<file path="src/rtl/all_bit_zero_or_one_detector.sv">
// All-zero / all-one word detector with registered flags and saturating run counters.
// Primary variant uses an explicit per-bit OR/AND chain; the companion uses reduction operators.

module all_bit_zero_or_one_detector_core #(
  parameter int CNT_W = 8
) (
  input  logic             clk,
  input  logic             rst,
  input  logic             in_valid,
  input  logic             zero,
  input  logic             one,
  output logic             zero_q,
  output logic             one_q,
  output logic             out_valid,
  output logic [CNT_W-1:0] zero_run,
  output logic [CNT_W-1:0] one_run
);
  localparam logic [CNT_W-1:0] CNT_MAX = '1;

  logic             zflag_q, zflag_d;
  logic             oflag_q, oflag_d;
  logic             valid_q, valid_d;
  logic [CNT_W-1:0] zrun_q, zrun_d;
  logic [CNT_W-1:0] orun_q, orun_d;

  always_comb begin
    zflag_d = zflag_q;
    oflag_d = oflag_q;
    valid_d = 1'b0;
    zrun_d  = zrun_q;
    orun_d  = orun_q;
    if (in_valid) begin
      zflag_d = zero;
      oflag_d = one;
      valid_d = 1'b1;
      // A run survives only while the same kind of word keeps arriving; counters stick at max.
      zrun_d  = zero ? ((zrun_q == CNT_MAX) ? zrun_q : zrun_q + 1'b1) : '0;
      orun_d  = one  ? ((orun_q == CNT_MAX) ? orun_q : orun_q + 1'b1) : '0;
    end
  end

  always_ff @(posedge clk) begin
    if (rst) begin
      zflag_q <= 1'b0;
      oflag_q <= 1'b0;
      valid_q <= 1'b0;
      zrun_q  <= '0;
      orun_q  <= '0;
    end else begin
      zflag_q <= zflag_d;
      oflag_q <= oflag_d;
      valid_q <= valid_d;
      zrun_q  <= zrun_d;
      orun_q  <= orun_d;
    end
  end

  assign zero_q    = zflag_q;
  assign one_q     = oflag_q;
  assign out_valid = valid_q;
  assign zero_run  = zrun_q;
  assign one_run   = orun_q;
endmodule

module all_bit_zero_or_one_detector #(
  parameter int WIDTH = 8,
  parameter int CNT_W = 8
) (
  input  logic             clk,
  input  logic             rst,
  input  logic [WIDTH-1:0] x,
  input  logic             in_valid,
  output logic             zero,
  output logic             one,
  output logic             zero_q,
  output logic             one_q,
  output logic             out_valid,
  output logic [CNT_W-1:0] zero_run,
  output logic [CNT_W-1:0] one_run
);
  logic [WIDTH:0] or_chain;
  logic [WIDTH:0] and_chain;

  assign or_chain[0]  = 1'b0;
  assign and_chain[0] = 1'b1;

  // Plain gates keep X/Z on any bit flowing through to the flags.
  for (genvar gi = 0; gi < WIDTH; gi++) begin : g_chain
    assign or_chain[gi+1]  = or_chain[gi]  | x[gi];
    assign and_chain[gi+1] = and_chain[gi] & x[gi];
  end

  assign zero = ~or_chain[WIDTH];
  assign one  = and_chain[WIDTH];

  all_bit_zero_or_one_detector_core #(.CNT_W(CNT_W)) u_core (
    .clk       (clk),
    .rst       (rst),
    .in_valid  (in_valid),
    .zero      (zero),
    .one       (one),
    .zero_q    (zero_q),
    .one_q     (one_q),
    .out_valid (out_valid),
    .zero_run  (zero_run),
    .one_run   (one_run)
  );
endmodule


</file>
<file path="config.mk">
export PLATFORM = ihp-sg13g2
export DESIGN_NAME = all_bit_zero_or_one_detector
export DESIGN_NICKNAME = d
export VERILOG_FILES = /design/src/rtl/all_bit_zero_or_one_detector.sv
export SDC_FILE = /design/constraint.sdc
export NUM_CORES = 1
export LEC_CHECK = 0
export BUFFER_PORTS_ARGS = -buffer_cell sg13g2_buf_4
export CAP_MARGIN = 0
export CELL_PAD_IN_SITES_DETAIL_PLACEMENT = 0
export CELL_PAD_IN_SITES_GLOBAL_PLACEMENT = 1
export CORE_ASPECT_RATIO = 1.5
export CORE_UTILIZATION = 30
export CTS_CLUSTER_SIZE = 4
export DETAILED_ROUTE_END_ITERATION = 8
export HOLD_SLACK_MARGIN = 0.1
export PLACE_DENSITY = 0.7
export SLEW_MARGIN = 15
export SYNTH_ARGS = -nofsm -noshare
export SYNTH_HDL_FRONTEND = slang
export SYNTH_HIERARCHICAL = 1
export SYNTH_SLANG_ARGS = --single-unit
</file>
<file path="constraint.sdc">
create_clock -name clk -period 1.9 [get_ports clk]
set_clock_uncertainty 0.15 [all_clocks]
set_input_delay 0.095 -clock clk [delete_from_list [all_inputs] [get_ports clk]]
set_output_delay 0.095 -clock clk [all_outputs]
set_load 0.1 [all_outputs]
</file>
==> results of run 1 <==
[repair_timing]
item                                    CTS  global route
hold endpoints to repair                 13             0
endpoints found under the setup margin    0             0
hold buffers                              2             0
[per-stage QoR]
stage               setup slack, ns  total power, uW  instance area, um2
floorplan                   0.01725            575.7                2083
global placement             0.5416            598.4                2562
detailed placement           0.4538            598.9                2562
CTS                          0.5081            793.7                2673
global route                 0.4277            813.6                2673
finish                       0.4959            784.9                2673
[final timing paths]
kind / start / end / slack, ns / cells past startpoint
hold reg to reg: u_core/one_q$_SDFFE_PP0P_ / u_core/one_q$_SDFFE_PP0P_ / 0.16 / 2
setup reg to reg: u_core/zero_run[3]$_SDFFE_PP0P_ / u_core/zero_run[6]$_SDFFE_PP0P_ / 0.68 / 4
hold / removal: u_core/one_q$_SDFFE_PP0P_ / u_core/one_q$_SDFFE_PP0P_ / 0.16 / 2
setup / recovery: in_valid / u_core/zero_run[6]$_SDFFE_PP0P_ / 0.50 / 7
[power breakdown]
part	total [uW]	internal, uW	switching (uW)
registers	544	543	0.936
clock network	190	98.2	91.3
logic	51.1	19.7	31.3
total	785	661	124
[final cells by class]
cell class              count  area share
clock buffers               5     0.02716
clock inverters             1    0.002037
inverters                  11     0.02240
multi-input cells          92      0.3489
flip-flops and latches     19      0.3483
tie cells                  19     0.05160
repair buffers             40      0.1996
[per-layer routing]
metal   track usage  wire (um)
Metal5            0          0
Metal4            0         58
Metal3      0.06358       1684
Metal2       0.1342       2576
[layout by cell type (no fill, tap or decap)]
master          n
buf_1           7
nand2_1         9
dlygate4sd3_1   2
nor3_1          7
a221oi_1        1
inv_1          12
and4_1          2
nand2b_1        3
and2_1          5
nor4_2          2
nor2_1          7
and3_1          1
nand3b_1        3
mux2_1          4
a22oi_1         2
buf_4          36
nor3_2          2
o21ai_1        14
tiehi          19
nand3_1         3
a21oi_1        13
dfrbpq_1       19
nor2b_1         5
nor4_1          2
nand4_1         7
[tightest hold or removal path: cells and delay by family (launching register included)]
family,cells,cell delay [ns]
compound gates,1,0.05
buf+inv,1,0.04
flops,1,0.18
[logic make-up after synthesis]
group                  after synthesis  synth area share
buffers and inverters               14           0.04182
flip-flops                          19            0.4768
multiplexers                         4           0.03718
AO/OA/AOI/OAI                       30            0.1440
AND/OR/NAND/NOR                     58            0.2965
other                                1          0.003718
[sequential cells by signal, summed over array words and instances (netlist names)]
register,flops
u_core/one_run,8
u_core/zero_run,8
u_core/one_q,1
u_core/out_valid,1
u_core/zero_q,1
==> qor.json, run 1 <==
{
  "filler_cell_count": 382,
  "setup_viol": 0,
  "cellLeakagePower_uw": 0.2320,
  "antennaDiodeCount": 0,
  "result_of_the_run": "complete, no violations",
  "worst-path-max-fanout": 7,
  "io_buffer_count": 31,
  "cts_resized": 0,
  "timing.critical_path.slowest_cell_delay_ns": 0.35,
  "timing.critical_path.slowest_stage_cell": "dlygate4sd3_1",
  "cp-end-kind": "flop",
  "post-cts-setup-buffer-count": 0,
  "chipHeight_um": 133.8,
  "cts-htree-levels": 2,
  "final-max-slew-violation-count": 0,
  "drv_fanout": 0,
  "predominant_post_synthesis_flop_cell": "dfrbpq_1",
  "grt_start_max_net_pins": 9,
  "grt_pass1_vias": 1051,
  "routed_wirelength_mm": 4.319,
  "multiInputGateArea_um2": 932.6,
  "tightestPinTransition_ns": 0.2776,
  "routabilityCongestion": 0.4766,
  "synthesis.yosys.warnings": 4,
  "post_synth.cell_area_avg_um2": 15.49,
  "rsz0062_at_grt": "false",
  "grt_antenna_before_repair": 0,
  "fin_crit_sh": 0.7390,
  "timing.max_slew.rel_slack": 0.8893,
  "period_minus_slack_ns": 1.404,
  "via_per_inst": 5.824,
  "vdd_ir_drop_max_mv": 1.289,
  "whs_ns": 0.1551,
  "storage_element_area_um2": 930.8,
  "seq_area_frac_synth": 0.4768,
  "synth_area_um2": 1952,
  "synthesis.instances": 126,
  "grt-ovfl-total": 0,
  "netlist.area_leader.share": 0.4768,
  "cts_max_path_buffers": 2,
  "drv.max_cap_violation_count": 0,
  "pwr_density_cell_nw_per_um2": 293.7,
  "tap_cells": 0,
  "cts-buffers-inserted": 5,
  "synth_common_cells": "19 x dfrbpq_1, 14 x o21ai_1, 13 x a21oi_1",
  "final.setup.tns_ns": 0,
  "hpwlAfterDp_mm": 3.411,
  "setup.worst_path.start_class": "input port",
  "syn_to_final_growth_pct": 36.90,
  "total_iterations_of_the_first_detailed_routing_run": 6,
  "cp.required_ns": 1.83,
  "hold_class": "reg2reg",
  "initial_core_util": 0.3165,
  "wl_per_cell_um": 23.10,
  "final_hold_viol_count": 0,
  "yosys-top-cells-area": "dfrbpq_1 48%, o21ai_1 6.5%, a21oi_1 6.0%",
  "place_inst": 179,
  "clock_sink_count": 19,
  "path_delay_family": "buffers and inverters",
  "yosys.cell_count.top_type": "dfrbpq_1",
  "timing.critical_path.buf_inv": 3,
  "finalNetCount": 199,
  "finish.utilization": 0.4332,
  "number_of_violations_reported_at_the_end_of_detailed_routing_iteration_0": 84,
  "clock.fmax_mhz": 712.2,
  "critical_path_class": "in2reg",
  "final_antenna_net_count": 0,
  "floorplan.rows": 25,
  "core-area_um2": 6169,
  "grt_first_pass_wirelength_mm": 6.825,
  "cp_data_arrival_time_ns": 1.33,
  "crit_chain": "dlygate4sd3_1 -> buf_4 -> buf_1 -> nand2_1 -> nor3_1 -> mux2_1 -> and2_1",
  "die_area_um2": 13500,
  "fp.dieW_um": 100.9,
  "track_usage": 0.04661,
  "drc": 0,
  "tritoncts": "built",
  "stdcell_count": 187,
  "share_of_layout_cells_above_drive_strength_1": 0.2139,
  "synth_unique_cells": 23,
  "root_buffer": "buf_4",
  "yosys_register_bits": 19,
  "clk_transition_reported_paths_ns": 0.04,
  "synth_top_area_cell": "dfrbpq_1",
  "route.vias.total": 1089,
  "worst_skew_pair_latency_ns": 0.19,
  "num_io_pins": 32
}
Note: power is estimated with default switching activity, not from simulation.
==> run 2, diff against run 1 <==
--- a/config.mk
+++ b/config.mk
@@ -14,7 +14,7 @@
 export CTS_CLUSTER_SIZE = 4
 export DETAILED_ROUTE_END_ITERATION = 8
 export HOLD_SLACK_MARGIN = 0.1
-export PLACE_DENSITY = 0.7
+export PLACE_DENSITY = 0.72
 export SLEW_MARGIN = 15
 export SYNTH_ARGS = -nofsm -noshare
 export SYNTH_HDL_FRONTEND = slang
==> constraint.sdc (replaced) <==
create_clock -name clk -period 1.2 [get_ports clk]
set_clock_uncertainty 0.15 [all_clocks]
set_input_delay 0.06 -clock clk [delete_from_list [all_inputs] [get_ports clk]]
set_output_delay 0.06 -clock clk [all_outputs]
set_load 0.1 [all_outputs]
==> run 2 against run 1 <==
Compared with the run above:
- global-route usage about the same
- design area increased by 3.4%
- register-to-register slack got worse by 0.62 ns
- clock-buffer cell count increased by 2
- total power increased by 62%
- sequential share of layout area decreased by 0.29 points
- wire length increased by 0.97%
- first-iteration DRC count increased by 46%
==> qor.json, run 2 (same netlist as run 1, synthesis figures left out) <==
{
  "result_of_the_run": {"value": "complete, no violations", "change": "unchanged"},
  "cp-end-kind": {"value": "flop", "change": "unchanged"},
  "cts-htree-levels": {"value": 2, "change": "unchanged"},
  "cts_max_path_buffers": {"value": 2, "change": "unchanged"},
  "number_of_violations_reported_at_the_end_of_detailed_routing_iteration_0": {"value": 123, "change": "was 84"},
  "antennaDiodeCount": {"value": 0, "change": "unchanged"},
  "hpwlAfterDp": {"value": 3.437, "unit": "mm", "change": "was 3.411 mm"},
  "chipHeight": {"value": 133.8, "unit": "um", "change": "unchanged"},
  "routabilityCongestion": {"value": 0.4797, "change": "was 0.4766"},
  "wl_metal3": {"value": 1.605, "unit": "mm", "change": "was 1.684 mm"},
  "grt_pass1_vias": {"value": 1124, "change": "was 1051"},
  "vdd_ir_drop_max": {"value": 2.922, "unit": "mV", "change": "was 1.289 mV"},
  "fin_crit_sh": 0.9495,
  "worst-path-max-fanout": {"value": 8, "change": "was 7"},
  "timing.critical_path.slowest_cell_delay": {"value": 0.35, "unit": "ns", "change": "about the same"},
  "final_common_cell": {"value": "buf_4", "change": "unchanged"},
  "grt_start_max_net_pins": {"value": 9, "change": "unchanged"},
  "final-max-slew-violation-count": {"value": 0, "change": "unchanged"},
  "most_frequent_cells_in_the_layout": {"value": "36 x buf_4, 19 x tiehi, 14 x o21ai_1", "change": "was 36 x buf_4, 19 x dfrbpq_1, 19 x tiehi"},
  "finalNetCount": {"value": 203, "change": "was 199"},
  "fp.dieW": {"value": 100.9, "unit": "um", "change": "unchanged"},
  "core-area": {"value": 6169, "unit": "um2", "change": "unchanged"},
  "route.vias.total": {"value": 1047, "change": "was 1089"},
  "cts-buffers-inserted": {"value": 5, "change": "unchanged"},
  "whs": {"value": 0.1333, "unit": "ns", "change": "was 0.1551 ns"},
  "syn_to_final_growth": {"value": 41.54, "unit": "%", "change": "was 36.90%"},
  "metal4_wirelength": {"value": 40, "unit": "um", "change": "was 58 um"},
  "initial_core_util": {"value": 0.3165, "change": "unchanged"},
  "total_power": {"value": 1271, "unit": "uW", "change": "was 784.9 uW"},
  "period_minus_slack_ns": 1.139,
  "grt_first_pass_wirelength": {"value": 6.933, "unit": "mm", "change": "was 6.825 mm"},
  "timing.critical_path.slowest_stage_cell": {"value": "dlygate4sd3_1", "change": "unchanged"},
  "tightestPinTransition": {"value": 0.1930, "unit": "ns", "change": "was 0.2776 ns"},
  "pwr_density_cell": {"value": 459.8, "unit": "nW/um2", "change": "was 293.7 nW/um2"},
  "root_buffer": {"value": "buf_4", "change": "unchanged"},
  "clock_sink_count": {"value": 19, "change": "unchanged"},
  "post_place_setup_slack": {"value": -0.03389, "unit": "ns", "change": "was 0.4538 ns"},
  "grt-ovfl-total": {"value": 0, "change": "unchanged"},
  "final_antenna_net_count": {"value": 0, "change": "unchanged"},
  "critical_path_class": {"value": "in2reg", "change": "unchanged"},
  "cellLeakagePower": {"value": 0.2250, "unit": "uW", "change": "was 0.2320 uW"},
  "wirelength_metal2": {"value": 2.716, "unit": "mm", "change": "was 2.576 mm"},
  "setup_viol": {"value": 0, "change": "unchanged"},
  "share_of_layout_cells_above_drive_strength_1": {"value": 0.3057, "change": "was 0.2139"},
  "worst_skew_pair_latency": {"value": 0.19, "unit": "ns", "change": "about the same"},
  "path_delay_family": {"value": "buffers and inverters", "change": "unchanged"},
  "routed_wirelength": {"value": 4.361, "unit": "mm", "change": "was 4.319 mm"},
  "die_area": {"value": 13500, "unit": "um2", "change": "unchanged"},
  "total_iterations_of_the_first_detailed_routing_run": {"value": 4, "change": "was 6"},
  "floorplan.rows": {"value": 25, "change": "unchanged"},
  "io_buffer_count": {"value": 31, "change": "unchanged"},
  "cp.required": {"value": 1.12, "unit": "ns", "change": "was 1.83 ns"},
  "track_usage": {"value": 0.04700, "change": "was 0.04661"},
  "via_per_inst": {"value": 5.425, "change": "was 5.824"},
  "wl_per_cell": {"value": 22.60, "unit": "um", "change": "was 23.10 um"},
  "cp_data_arrival_time": {"value": 1.06, "unit": "ns", "change": "was 1.33 ns"},
  "drv_fanout": {"value": 0, "change": "unchanged"},
  "tap_cells": {"value": 0, "change": "unchanged"},
  "setup.worst_path.start_class": {"value": "input port", "change": "unchanged"},
  "drv.max_cap_violation_count": {"value": 0, "change": "unchanged"},
  "grt_antenna_before_repair": {"value": 0, "change": "unchanged"},
  "hold_class": {"value": "in2reg", "change": "was reg2reg"},
  "rsz0062_at_grt": {"value": "false", "change": "unchanged"},
  "final_hold_viol_count": {"value": 0, "change": "unchanged"},
  "clock.fmax_mhz": 877.6,
  "tritoncts": {"value": "built", "change": "unchanged"},
  "drc": {"value": 0, "change": "unchanged"},
  "final.setup.tns": {"value": 0, "unit": "ns", "change": "unchanged"},
  "timing.max_slew.rel_slack": {"value": 0.9230, "change": "was 0.8893"},
  "setup_ws": {"value": 0.06059, "unit": "ns", "change": "was 0.4959 ns"},
  "num_io_pins": {"value": 32, "change": "unchanged"},
  "crit_chain": {"value": "dlygate4sd3_1 -> buf_4 -> inv_1 -> nor3_2 -> and4_1 -> nor3_1", "change": "was dlygate4sd3_1 -> buf_4 -> buf_1 -> nand2_1 -> nor3_1 -> mux2_1 -> and2_1"},
  "reg2reg_setup_slack": {"value": 0.06, "unit": "ns", "change": "was 0.68 ns"},
  "timing.critical_path.buf_inv": {"value": 3, "change": "unchanged"},
  "clk_transition_reported_paths": {"value": 0.04, "unit": "ns", "change": "about the same"}
}
==> run 2: changes by cell type in the layout (fill, tap and decap cells not counted), sizes merged <==
cell and change:
buf +6
==> run 2: what timing repair did <==
item                                    in CTS  in global routing
endpoints found under the setup margin       0                  4
resized for setup                            0                  2
setup buffers                                0                  1
hold buffers                                 2                  0
hold endpoints to repair                    19                  0
==> run 2: worst paths after layout <==
| kind | from | end | cells past startpoint |
|---|---|---|---|
| hold / removal | x[6] | u_core/one_run[5]$_SDFFE_PP0P_ | 7 |
| setup reg to reg | u_core/one_run[0]$_SDFFE_PP0P_ | u_core/one_run[6]$_SDFFE_PP0P_ | 4 |
| hold reg to reg | u_core/one_q$_SDFFE_PP0P_ | u_core/one_q$_SDFFE_PP0P_ | 2 |
| setup / recovery | in_valid | u_core/one_run[6]$_SDFFE_PP0P_ | 6 |
==> run 2: stage by stage <==
stage / instance area [um2] / std cells / util
global route: 2763 / 193 / 0.4479
floorplan: 2119 / 144 / -
finish: 2763 / 193 / 0.4479
detailed placement: 2622 / 182 / 0.4250
CTS: 2747 / 192 / 0.4453
global placement: 2622 / 182 / 0.4250
==> run 2: where the power goes <==
group	total (uW)	internal [uW]	switching (uW)
clock	327	174	153
sequential	863	862	1.36
combinational	80.7	31.2	49.4
total	1270	1070	203
==> run 2: layout make-up <==
| class | instances | area [um2] |
|---|---|---|
| Tie cell | 19 | 137.9 |
| Sequential cell | 19 | 954.4 |
| Timing Repair Buffer | 44 | 566.1 |
| Fill cell | 389 | 3406 |
| Clock inverter | 1 | 5.443 |
| Multi-Input combinational cell | 92 | 952.6 |
| Inverter | 11 | 59.88 |
| Clock buffer | 7 | 87.09 |
==> run 2: per-layer routing <==
layer,share of wire,vias up,global-route usage
Metal1,-,578,-
Metal2,0.62,459,0.1375
Metal3,0.37,10,0.06253
Metal4,0.0092,0,0
Metal5,0,-,0
==> run 2: worst reg2reg max path, stage by stage (launching register included) <==
cell	delay, ns
dfrbpq_2	0.23
nand3_1	0.18
nor3_2	0.21
and4_1	0.20
nor3_1	0.04
